$ cat src/rtl/uart_pkg.sv
// Shared UART definitions: transmitter FSM states and line-level constants.
// These constants are also used by rcv_block so both ends agree on framing.
package uart_pkg;

  typedef enum logic [1:0] {
    IDLE,
    START,
    DATA,
    STOP
  } tx_state_t;

  localparam int   UART_DATA_BITS  = 8;
  localparam logic UART_START_BIT  = 1'b0;
  localparam logic UART_STOP_BIT   = 1'b1;
  localparam logic UART_IDLE_LEVEL = 1'b1;

endpackage

$ cat src/rtl/uart_tx_timer.sv
// Bit-period counter plus data-bit index for the UART transmitter.
// bit_done marks the final clock of the current serial bit.
module uart_tx_timer
  import uart_pkg::*;
#(
  parameter int BIT_PERIOD = 10
) (
  input  logic clk,
  input  logic n_rst,
  input  logic i_clear,
  input  logic i_enable,
  output logic o_bit_done,
  output logic o_last_data_bit
);

  localparam int CW = (BIT_PERIOD > 1) ? $clog2(BIT_PERIOD) : 1;

  logic [CW-1:0] r_count;
  logic [2:0]    r_index;
  logic          w_rollover;

  assign w_rollover      = (r_count == CW'(BIT_PERIOD - 1));
  assign o_bit_done      = i_enable && w_rollover;
  assign o_last_data_bit = (r_index == 3'(UART_DATA_BITS - 1));

  // Clear wins over counting so a new bit phase always starts from zero.
  always_ff @(posedge clk or negedge n_rst) begin
    if (!n_rst) begin
      r_count <= '0;
      r_index <= '0;
    end else if (i_clear) begin
      r_count <= '0;
      r_index <= '0;
    end else if (i_enable) begin
      if (w_rollover) begin
        r_count <= '0;
        r_index <= r_index + 3'd1;
      end else begin
        r_count <= r_count + CW'(1);
      end
    end
  end

endmodule

$ cat src/rtl/uart_tx_block.sv
// UART transmitter: 1 start bit, 8 data bits LSB-first, 1 stop bit, all outputs registered.
// Define UART_TX_HOLD_EN to add a one-entry holding register for back-to-back frames.
module uart_tx_block
  import uart_pkg::*;
#(
  parameter int BIT_PERIOD = 10
) (
  input  logic       clk,
  input  logic       n_rst,
  input  logic [7:0] tx_data,
  input  logic       load_data,
  output logic       serial_out,
  output logic       tx_busy,
  output logic       tx_ready
);

  tx_state_t  r_state, w_state_d;
  logic [7:0] r_shift, w_shift_d;
  logic       r_serial, r_busy, r_ready;
  logic       w_serial_d, w_busy_d, w_ready_d;
  logic       w_accept, w_bit_done, w_last_bit, w_timer_clear, w_timer_en;
`ifdef UART_TX_HOLD_EN
  logic [7:0] r_hold_data, w_hold_data_d;
  logic       r_hold_valid, w_hold_valid_d;
`endif

  assign w_accept      = load_data && r_ready;
  assign w_timer_en    = (r_state != IDLE);
  assign w_timer_clear = ((w_state_d == START) && (r_state != START)) ||
                         ((w_state_d == DATA) && (r_state == START));

  uart_tx_timer #(.BIT_PERIOD(BIT_PERIOD)) u_timer (
    .clk             (clk),
    .n_rst           (n_rst),
    .i_clear         (w_timer_clear),
    .i_enable        (w_timer_en),
    .o_bit_done      (w_bit_done),
    .o_last_data_bit (w_last_bit)
  );

  always_ff @(posedge clk or negedge n_rst) begin
    if (!n_rst) begin
      r_state  <= IDLE;
      r_shift  <= '0;
      r_serial <= UART_IDLE_LEVEL;
      r_busy   <= 1'b0;
      r_ready  <= 1'b1;
`ifdef UART_TX_HOLD_EN
      r_hold_data  <= '0;
      r_hold_valid <= 1'b0;
`endif
    end else begin
      r_state  <= w_state_d;
      r_shift  <= w_shift_d;
      r_serial <= w_serial_d;
      r_busy   <= w_busy_d;
      r_ready  <= w_ready_d;
`ifdef UART_TX_HOLD_EN
      r_hold_data  <= w_hold_data_d;
      r_hold_valid <= w_hold_valid_d;
`endif
    end
  end

  always_comb begin
    w_state_d = r_state;
    w_shift_d = r_shift;
`ifdef UART_TX_HOLD_EN
    w_hold_data_d  = r_hold_data;
    w_hold_valid_d = r_hold_valid;
`endif
    case (r_state)
      IDLE: begin
        if (w_accept) begin
          w_state_d = START;
          w_shift_d = tx_data;
        end
      end
      START: begin
        if (w_bit_done) w_state_d = DATA;
      end
      DATA: begin
        if (w_bit_done) begin
          w_shift_d = r_shift >> 1;
          if (w_last_bit) w_state_d = STOP;
        end
      end
      STOP: begin
        if (w_bit_done) begin
`ifdef UART_TX_HOLD_EN
          if (r_hold_valid) begin
            w_state_d      = START;
            w_shift_d      = r_hold_data;
            w_hold_valid_d = 1'b0;
          end else if (w_accept) begin
            w_state_d = START;
            w_shift_d = tx_data;
          end else begin
            w_state_d = IDLE;
          end
`else
          w_state_d = IDLE;
`endif
        end
      end
      default: w_state_d = IDLE;
    endcase
`ifdef UART_TX_HOLD_EN
    // A load on the final stop clock goes straight to the shifter, not the holding register.
    if (w_accept && ((r_state == START) || (r_state == DATA) ||
                     ((r_state == STOP) && !w_bit_done))) begin
      w_hold_data_d  = tx_data;
      w_hold_valid_d = 1'b1;
    end
`endif
  end

  // Outputs are computed from the next state so they register in step with it.
  always_comb begin
    w_busy_d = (w_state_d != IDLE);
    case (w_state_d)
      START:   w_serial_d = UART_START_BIT;
      DATA:    w_serial_d = w_shift_d[0];
      STOP:    w_serial_d = UART_STOP_BIT;
      default: w_serial_d = UART_IDLE_LEVEL;
    endcase
`ifdef UART_TX_HOLD_EN
    w_ready_d = !w_hold_valid_d;
`else
    w_ready_d = (w_state_d == IDLE);
`endif
  end

  assign serial_out = r_serial;
  assign tx_busy    = r_busy;
  assign tx_ready   = r_ready;

endmodule
$ cat config.mk
export PLATFORM = asap7
export DESIGN_NAME = uart_tx_block
export DESIGN_NICKNAME = d
export VERILOG_FILES = /design/src/rtl/uart_pkg.sv /design/src/rtl/uart_tx_timer.sv /design/src/rtl/uart_tx_block.sv
export SDC_FILE = /design/constraint.sdc
export NUM_CORES = 1
export LEC_CHECK = 0
export BUFFER_PORTS_ARGS = -buffer_cell BUFx2_ASAP7_75t_R
export CAP_MARGIN = 0
export CORE_MARGIN = 1.5
export CORE_UTILIZATION = 30
export CORNER = BC
export DETAILED_ROUTE_END_ITERATION = 8
export GPL_TIMING_DRIVEN = 0
export PLACE_DENSITY = 0.53
export REMOVE_ABC_BUFFERS = 1
export SLEW_MARGIN = 30
export SYNTH_ARGS = -nofsm -noshare
export SYNTH_HDL_FRONTEND = slang
export SYNTH_HIERARCHICAL = 1
export SYNTH_MINIMUM_KEEP_SIZE = 0
export SYNTH_SLANG_ARGS = --single-unit
$ cat constraint.sdc
# times in ps, capacitances in fF
create_clock -name clk -period 365 [get_ports clk]
set_clock_uncertainty 5 [all_clocks]
set_input_delay 36.5 -clock clk [delete_from_list [all_inputs] [get_ports clk]]
set_output_delay 36.5 -clock clk [all_outputs]
set_load 1 [all_outputs]
* Word-level counts from Yosys, hierarchy flattened
Cells that the tools add are included.
** Operators by class
- $add $sub $neg :: 2
- Equality and inequality tests :: 10
- Muxes and demuxes :: 16
- Reduce and logical (&&, ||, !) cells :: 14
** Operators by type and width (count)
- two-way mux 8 bit :: 2
- case mux 8 bit (2 select lines) :: 1
- two-way mux 4 bit :: 3
- two-way mux 2 bit :: 5
- nonzero test 2 bit :: 5
- two-way mux 3 bit :: 3
- case mux 2 bit (4 select lines) :: 1
- == test 2 bit, second input constant :: 3
- adder 4 x 1 -> 4 bit, second input constant :: 1
- == test 2 x 1 -> 1 bit, second input constant :: 2
- == test 4 bit, second input constant :: 1
- logical AND 1 bit :: 4
- logical NOT 2 bit :: 2
- != test 2 x 1 -> 1 bit, second input constant :: 2
- adder 3 x 1 -> 3 bit, second input constant :: 1
- == test 3 bit, second input constant :: 1
- AND reduction 3 bit :: 1
- != test 2 bit, second input constant :: 1
- case mux 1 bit (2 select lines) :: 1
- AND reduction 2 bit :: 1
- logical OR 1 bit :: 1
** Storage, ports and cells
- Register bits :: 20
- Output and inout port bits :: 3
- Logic and storage cells :: 50

* Logic depth before layout (Yosys ltp)
- Depth in word-level cells :: 9
- Mapped depth :: 11
- Gate-level depth less buffers :: 10

* Cells and area by module
The synthesis kept the hierarchy.
** By module, submodules not included
- uart_tx_block :: instances 1, cells an instance 67, area an instance 10.031 um2, seq. area each 4.928 um2
- uart_tx_timer :: instances 1, cells an instance 42, area an instance 5.847 um2, seq. area each 2.654 um2

* Least setup slack after synthesis
No wires, ideal clock.
- Kind :: reg2reg
- Start :: register r_state[0]
- End :: register u_timer.r_index[2]
- Library setup time :: 5.2 ps
- Arrival :: 269.0 ps
- Setup slack :: 85.8 ps
- Stages on the path, launching flop included :: 12
- Path buffers :: 1
- Clock period less this slack :: 279.2 ps
- Cell sequence :: DFFASRHQNx1 AND2x2 INVx1 INVx2 OR5x1 INVx3 BUFx6f AND3x1 OR2x2 INVx1 AND5x2 AO21x2
** On the way
- Cells in the longest elaborated chain, start to end :: 9
- Elaborated cells on any way between the ends :: 22
- Those cells by class :: eq/ne (6); mux (7); reduce/logical (9)
** RTL lines
- start, declared :: RTL line uart_tx_block.sv:17 : tx_state_t r_state, w_state_d;
- start signal, assigned :: RTL line uart_tx_block.sv:53 : r_state <= w_state_d;
- nonzero test 2 bit (*) :: RTL line uart_tx_block.sv:28 : assign w_timer_en = (r_state != IDLE);
- net w_timer_en :: RTL line uart_tx_block.sv:21 : logic w_accept, w_bit_done, w_last_bit, w_timer_clear, w_timer_en;
- logical AND 1 bit (*) :: RTL line uart_tx_timer.sv:23 : assign o_bit_done = i_enable && w_rollover;
- net w_bit_done :: RTL line uart_tx_block.sv:21
- two-way mux 2 bit, on equally long branches :: RTL line uart_tx_block.sv:89, uart_tx_block.sv:80, uart_tx_block.sv:83
- case mux 2 bit (4 select lines) (*) :: RTL line uart_tx_block.sv:72 : case (r_state)
- == test 2 x 1 -> 1 bit or == test 2 bit (tied branches) :: RTL line uart_tx_block.sv:29, uart_tx_block.sv:30
- logical AND 1 bit, on equally long branches :: RTL line uart_tx_block.sv:29, uart_tx_block.sv:30
- logical OR 1 bit (*) :: RTL line uart_tx_block.sv:29 : assign w_timer_clear = ((w_state_d == START) && (r_state != START)) ||
- net w_timer_clear :: RTL line uart_tx_block.sv:21
- nonzero test 2 bit (no line)
- AND reduction 2 bit (no line)
- end signal, assigned :: RTL line uart_tx_timer.sv:37 : r_index <= r_index + 3'd1;
- end, declared :: RTL line uart_tx_timer.sv:19 : logic [2:0] r_index;
The timed path passes the listed nets; every way through them passes the cells marked *.
A chain may end at the register's enable or synchronous reset.

* Worst setup path after layout
- Start :: register r_state[0]
- End :: register r_shift[5]
** On the way
- Cells in the longest elaborated chain, start to end :: 4
- Elaborated cells on any way between the ends :: 9
- Those cells by class :: eq/ne (3); mux (1); reduce/logical (5)
** RTL lines
- nonzero test 2 bit :: RTL line uart_tx_block.sv:28
- net w_timer_en :: RTL line uart_tx_block.sv:21
- logical AND 1 bit :: RTL line uart_tx_timer.sv:23
- net w_bit_done :: RTL line uart_tx_block.sv:21
- != test 2 x 1 -> 1 bit (no line)
- AND reduction 3 bit (no line)
- end signal, assigned :: RTL line uart_tx_block.sv:54 : r_shift <= w_shift_d;
- end, declared :: RTL line uart_tx_block.sv:18 : logic [7:0] r_shift, w_shift_d;
The timed path passes the listed nets, and every way through them passes these cells.

==> results <==
- The data required time at the worst endpoint is 394 ps.
- The sequential cells in the finished layout cover a total of 7.582 sq um.
- Clock-pin slew was measured on the worst setup and hold paths at 29 ps.
- The termination of the worst setup path is r_shift[5]$_DFFE_PN0P_.
- CTS built an H-tree with a depth of 1.
- The total of flip-flops plus latches after synthesis is 20.
- The number of CTS-inserted buffers is 3.
- The maximum resistive drop on vdd is 0.002360 V.
- The largest net degree at the start of global routing is 21.
- The maximum clock path buffer count is 2.
- The logic depth of the worst register-to-register path is 9.
- The via count of the first global-routing pass is 997.
- The adder-cell share of the synthesized area is 0%.
- The setup TNS after final layout is 0 ps.
- Setup repair after global routing left no endpoint under its margin.
- After layout, the design draws a total of 0.0003943 W.
- In this run the horizontal extent of the chip is 10.27 microns.
- The path class of the lowest-slack min-delay path is in2async.
- The post-detailed-route DRC marker count is 0.
- From synthesis to final layout, the design area changed by 19.56%.
- The global-route wire length before repair is 450 microns.
- The wire length after detailed routing is 268 microns.
- In this run the cell area of the synthesized design comes to 15.88 sq um.
- The flow ran to the end, and the final reports show no timing, DRC or antenna violations.
- The distinct cell type count after synthesis is 29.
- Based on the critical path, the design can be clocked at up to 3.384 GHz.
- The largest fanout of any net on the critical path is 10.
- The count of placed standard cells in the final layout, fillers left out is 193.
- The remaining number of nets flagged by the antenna check after routing is 0.
- The die span in y is 10.27 microns.
- The cell row count is 26.
- The total of max-cap violations is 0.
- Dividing the final minimum period by the clock period gives 80.95%.
- For this design the static power due to leakage is 8.116 nW.
- The mean instance size in the synthesized netlist is 0.1457 sq um.
- For this design the ratio of total power to cell area is 20,770 nW/um^2.
- The count of final max-slew check failures came to 0.
- The capture point of the worst reg-to-reg path is r_shift[5]$_DFFE_PN0P_.
- In this run the clock root is driven by a BUFx2_ASAP7_75t_R.
- The share of power burned in the clock network is 10.4%.
- Synthesis handed over a netlist of 109 instances.
- 0 antenna diodes ended up in the layout.
- The share of power burned in combinational logic is 45.7%.
- The total congestion overflow is 0.
- The parity-gate share of the synthesized area counting xor and xnor cells is 2.020%.
- After filler insertion, the fill cell instance count of the layout stands at 253.
- STA classifies the critical path startpoint as a register.
- TritonCTS built the clock tree.
- The half-perimeter wire length after detailed placement is 198.8 microns.
- The net count reported at finish is 153.
- In this run the tool buffered the top-level ports with 13 buffer cells.
- The clock reaches the later pin of the worst-skew pair after 36 ps.
- The final critical path time including I/O delays and setup is 295.5 ps.
- The critical path data arrival time is 324 ps.
- For this design the total switching power over the nets is 0.0001430 W.
- In this run, post-CTS hold repair placed 0 buffers.
- In this run, placement finished with an instance count of 189.
- Measured against its own limit, the worst slew margin works out to 77.09%.
- By area, the combinational part of the netlist is dominated by simple AND/OR/NAND/NOR gates.
- After floorplanning, the core was sized to cover 50.80 sq um.
- During I/O placement, the number of pins put on the boundary was 14.
- Sequential cells account for 43.9% of the total power.
- Of the synthesized area, sequential elements account for 47.75%.
- The final-report setup violation count is 0.
- The first detailed-routing pass took 4 iterations.
- The worst-margin pin slew is 73.30 ps.
- The fraction of layout cells with a size suffix above 1 is 33.33%.
- The detailed router's first-iteration violation count is 31.
- The worst setup path is captured at a register.
- The switching share of power is 36.27%.
- The post-cts gate resize count is 0.
- The beginning of the worst register-to-register path is r_state[0]$_DFF_PN0_.
- The post-synthesis share of cell area spent on and, or, nand and nor gates is 20.20%.
- The floorplan die area is 105.6 sq um.
- Detailed routing inserted a total of 1,029 vias.
- Counting every sink on the clock net gives 20.
- The worst setup slack for register-to-register paths is 70 ps.
- The worst path meets setup with 69.52 ps of slack.
- The kind of critical path is reg2reg.
- The all-layer global routing usage is 3.229%.
- The number of buffers added for setup after CTS is 0.
- The hold violation count in the final report is 0.
- The internal power component is 0.0002513 W.
- The per-cell routed wire length is 1.389 microns.
- The compound-gate portion of the synthesized area is 19.47%.
- The initial core utilization is 31.26%.
- The multi-input combinational cells in the finished layout cover a total of 6.619 sq um.
- The total of warnings raised by yosys is 33.
- The worst setup slack after placement is 74.66 ps.
- The global placer's final weighted congestion is 0.5208.
- In this run the worst setup path begins at r_state[0]$_DFF_PN0_.
- The vias per cell is 5.332.
## routing by layer
layer	global-route usage, %	up-vias	part of all wire (%)	wire [microns]
M1	-	404	-	-
M2	7.312	573	43	116
M3	6.198	45	47	127
M4	1.414	7	6.3	17
M5	0.7692	0	2.6	7
M6	0	0	0	0
M7	0	-	0	0
## metrics by stage
stage | hold slack (ps) | area (sq um) | util (%)
2_1_floorplan | 5.708 | 16.23 | -
3_3_place_gp | 43.05 | 18.69 | 36.80
3_5_place_dp | 43.45 | 18.69 | 36.80
4_1_cts | 0.4352 | 18.98 | 37.37
5_1_grt | 0.8825 | 18.98 | 37.37
6_report | 1.011 | 18.98 | 37.37
## logic make-up (layout without fill, tap and decap cells)
family	count (synthesis)	after routing
XOR/XNOR	2	2
flip-flops	20	20
AND/OR/NAND/NOR	32	32
other	2	20
buffers and inverters	28	42
AO/OA/AOI/OAI	25	25
## placed cells by master (no fill, tap or decap)
master and instances:
AND2x2_ASAP7_75t_R 4, AND2x4_ASAP7_75t_R 1, AND3x1_ASAP7_75t_R 6, AND4x2_ASAP7_75t_R 1, AND5x2_ASAP7_75t_R 1, AO21x1_ASAP7_75t_R 5, AO21x2_ASAP7_75t_R 1, AO221x1_ASAP7_75t_R 1
AO221x2_ASAP7_75t_R 6, AO32x1_ASAP7_75t_R 2, AOI21x1_ASAP7_75t_R 3, BUFx2_ASAP7_75t_R 16, DFFASRHQNx1_ASAP7_75t_R 20, INVx1_ASAP7_75t_R 22, INVx2_ASAP7_75t_R 2, INVx3_ASAP7_75t_R 2
NAND2x1_ASAP7_75t_R 1, NOR2x1_ASAP7_75t_R 9, NOR2x2_ASAP7_75t_R 1, OA211x2_ASAP7_75t_R 1, OA21x2_ASAP7_75t_R 4, OA31x2_ASAP7_75t_R 1, OAI21x1_ASAP7_75t_R 1, OR2x2_ASAP7_75t_R 3
OR3x1_ASAP7_75t_R 3, OR4x2_ASAP7_75t_R 1, OR5x1_ASAP7_75t_R 1, TIEHIx1_ASAP7_75t_R 20, XNOR2x2_ASAP7_75t_R 2
## synthesized netlist by cell type
master | n | area [sq um]
DFFASRHQNx1_ASAP7_75t_R | 20 | 7.582
AO21x1_ASAP7_75t_R | 5 | 0.4374
NAND2x1_ASAP7_75t_R | 1 | 0.08748
AO32x1_ASAP7_75t_R | 2 | 0.2333
OA21x2_ASAP7_75t_R | 4 | 0.4082
TIEHIx1_ASAP7_75t_R | 2 | 0.08748
OR3x1_ASAP7_75t_R | 3 | 0.2624
OR2x2_ASAP7_75t_R | 3 | 0.2624
NOR2x1_ASAP7_75t_R | 9 | 0.7873
XNOR2x2_ASAP7_75t_R | 2 | 0.3208
AND5x2_ASAP7_75t_R | 1 | 0.2916
AND3x1_ASAP7_75t_R | 6 | 0.5249
BUFx6f_ASAP7_75t_R | 3 | 0.4374
INVx2_ASAP7_75t_R | 2 | 0.1166
AO221x1_ASAP7_75t_R | 1 | 0.1458
AND4x2_ASAP7_75t_R | 1 | 0.1166
AND2x2_ASAP7_75t_R | 4 | 0.3499
OA211x2_ASAP7_75t_R | 1 | 0.1166
OA31x2_ASAP7_75t_R | 1 | 0.2187
AND2x4_ASAP7_75t_R | 1 | 0.1458
OR4x2_ASAP7_75t_R | 1 | 0.1166
INVx3_ASAP7_75t_R | 1 | 0.07290
INVx1_ASAP7_75t_R | 22 | 0.9623
AO221x2_ASAP7_75t_R | 6 | 0.9623
AO21x2_ASAP7_75t_R | 1 | 0.1021
OAI21x1_ASAP7_75t_R | 1 | 0.1166
NOR2x2_ASAP7_75t_R | 1 | 0.1458
AOI21x1_ASAP7_75t_R | 3 | 0.3499
OR5x1_ASAP7_75t_R | 1 | 0.1166
## worst max-delay path, stage by stage (launching register included)
cell and delay [ps]:
DFFASRHQNx1_ASAP7_75t_R 62, AND2x2_ASAP7_75t_R 25, INVx1_ASAP7_75t_R 19, INVx2_ASAP7_75t_R 10
OR5x1_ASAP7_75t_R 43, INVx3_ASAP7_75t_R 18, AND2x4_ASAP7_75t_R 18, AO32x1_ASAP7_75t_R 46
NOR2x1_ASAP7_75t_R 13, AO221x2_ASAP7_75t_R 27
## power by group through the flow
stage          combinational [W]  sequential, W  clock (W)
2_1_floorplan           0.000158       0.000172          0
3_3_place_gp            0.000178       0.000176          0
3_5_place_dp            0.000180       0.000176          0
4_1_cts                 0.000181       0.000174  0.0000431
5_1_grt                 0.000189       0.000177  0.0000450
6_report                0.000180       0.000173  0.0000410
## registers in the layout, indices dropped and copies added (netlist names)
name	cells
r_state	2
serial_out	1
u_timer/r_count	4
tx_busy	1
u_timer/r_index	3
r_shift	8
tx_ready	1
## worst min-delay path by stage
| stage | start | end | cells past startpoint |
|---|---|---|---|
| final | n_rst | r_shift[0]$_DFF_PN0_ | 1 |
| after global routing | n_rst | r_state[1]$_DFF_PN0_ | 1 |
| after CTS | n_rst | r_shift[0]$_DFF_PN0_ | 1 |
| after detailed placement | n_rst | r_shift[0]$_DFF_PN0_ | 1 |
| after global placement | n_rst | r_shift[0]$_DFF_PN0_ | 1 |
| after floorplan | n_rst | serial_out$_DFF_PN1_ | 0 |
## final cells by class
type,count,share of cell area [%]
clock buffer,3,1.152
clock inverter,1,0.3840
inverter,25,6.068
multi-input combinational,59,34.87
sequential,20,39.94
tap,52,7.988
tie,20,4.608
timing repair buffer,13,4.992
Note: power is estimated with default switching activity, not from simulation.
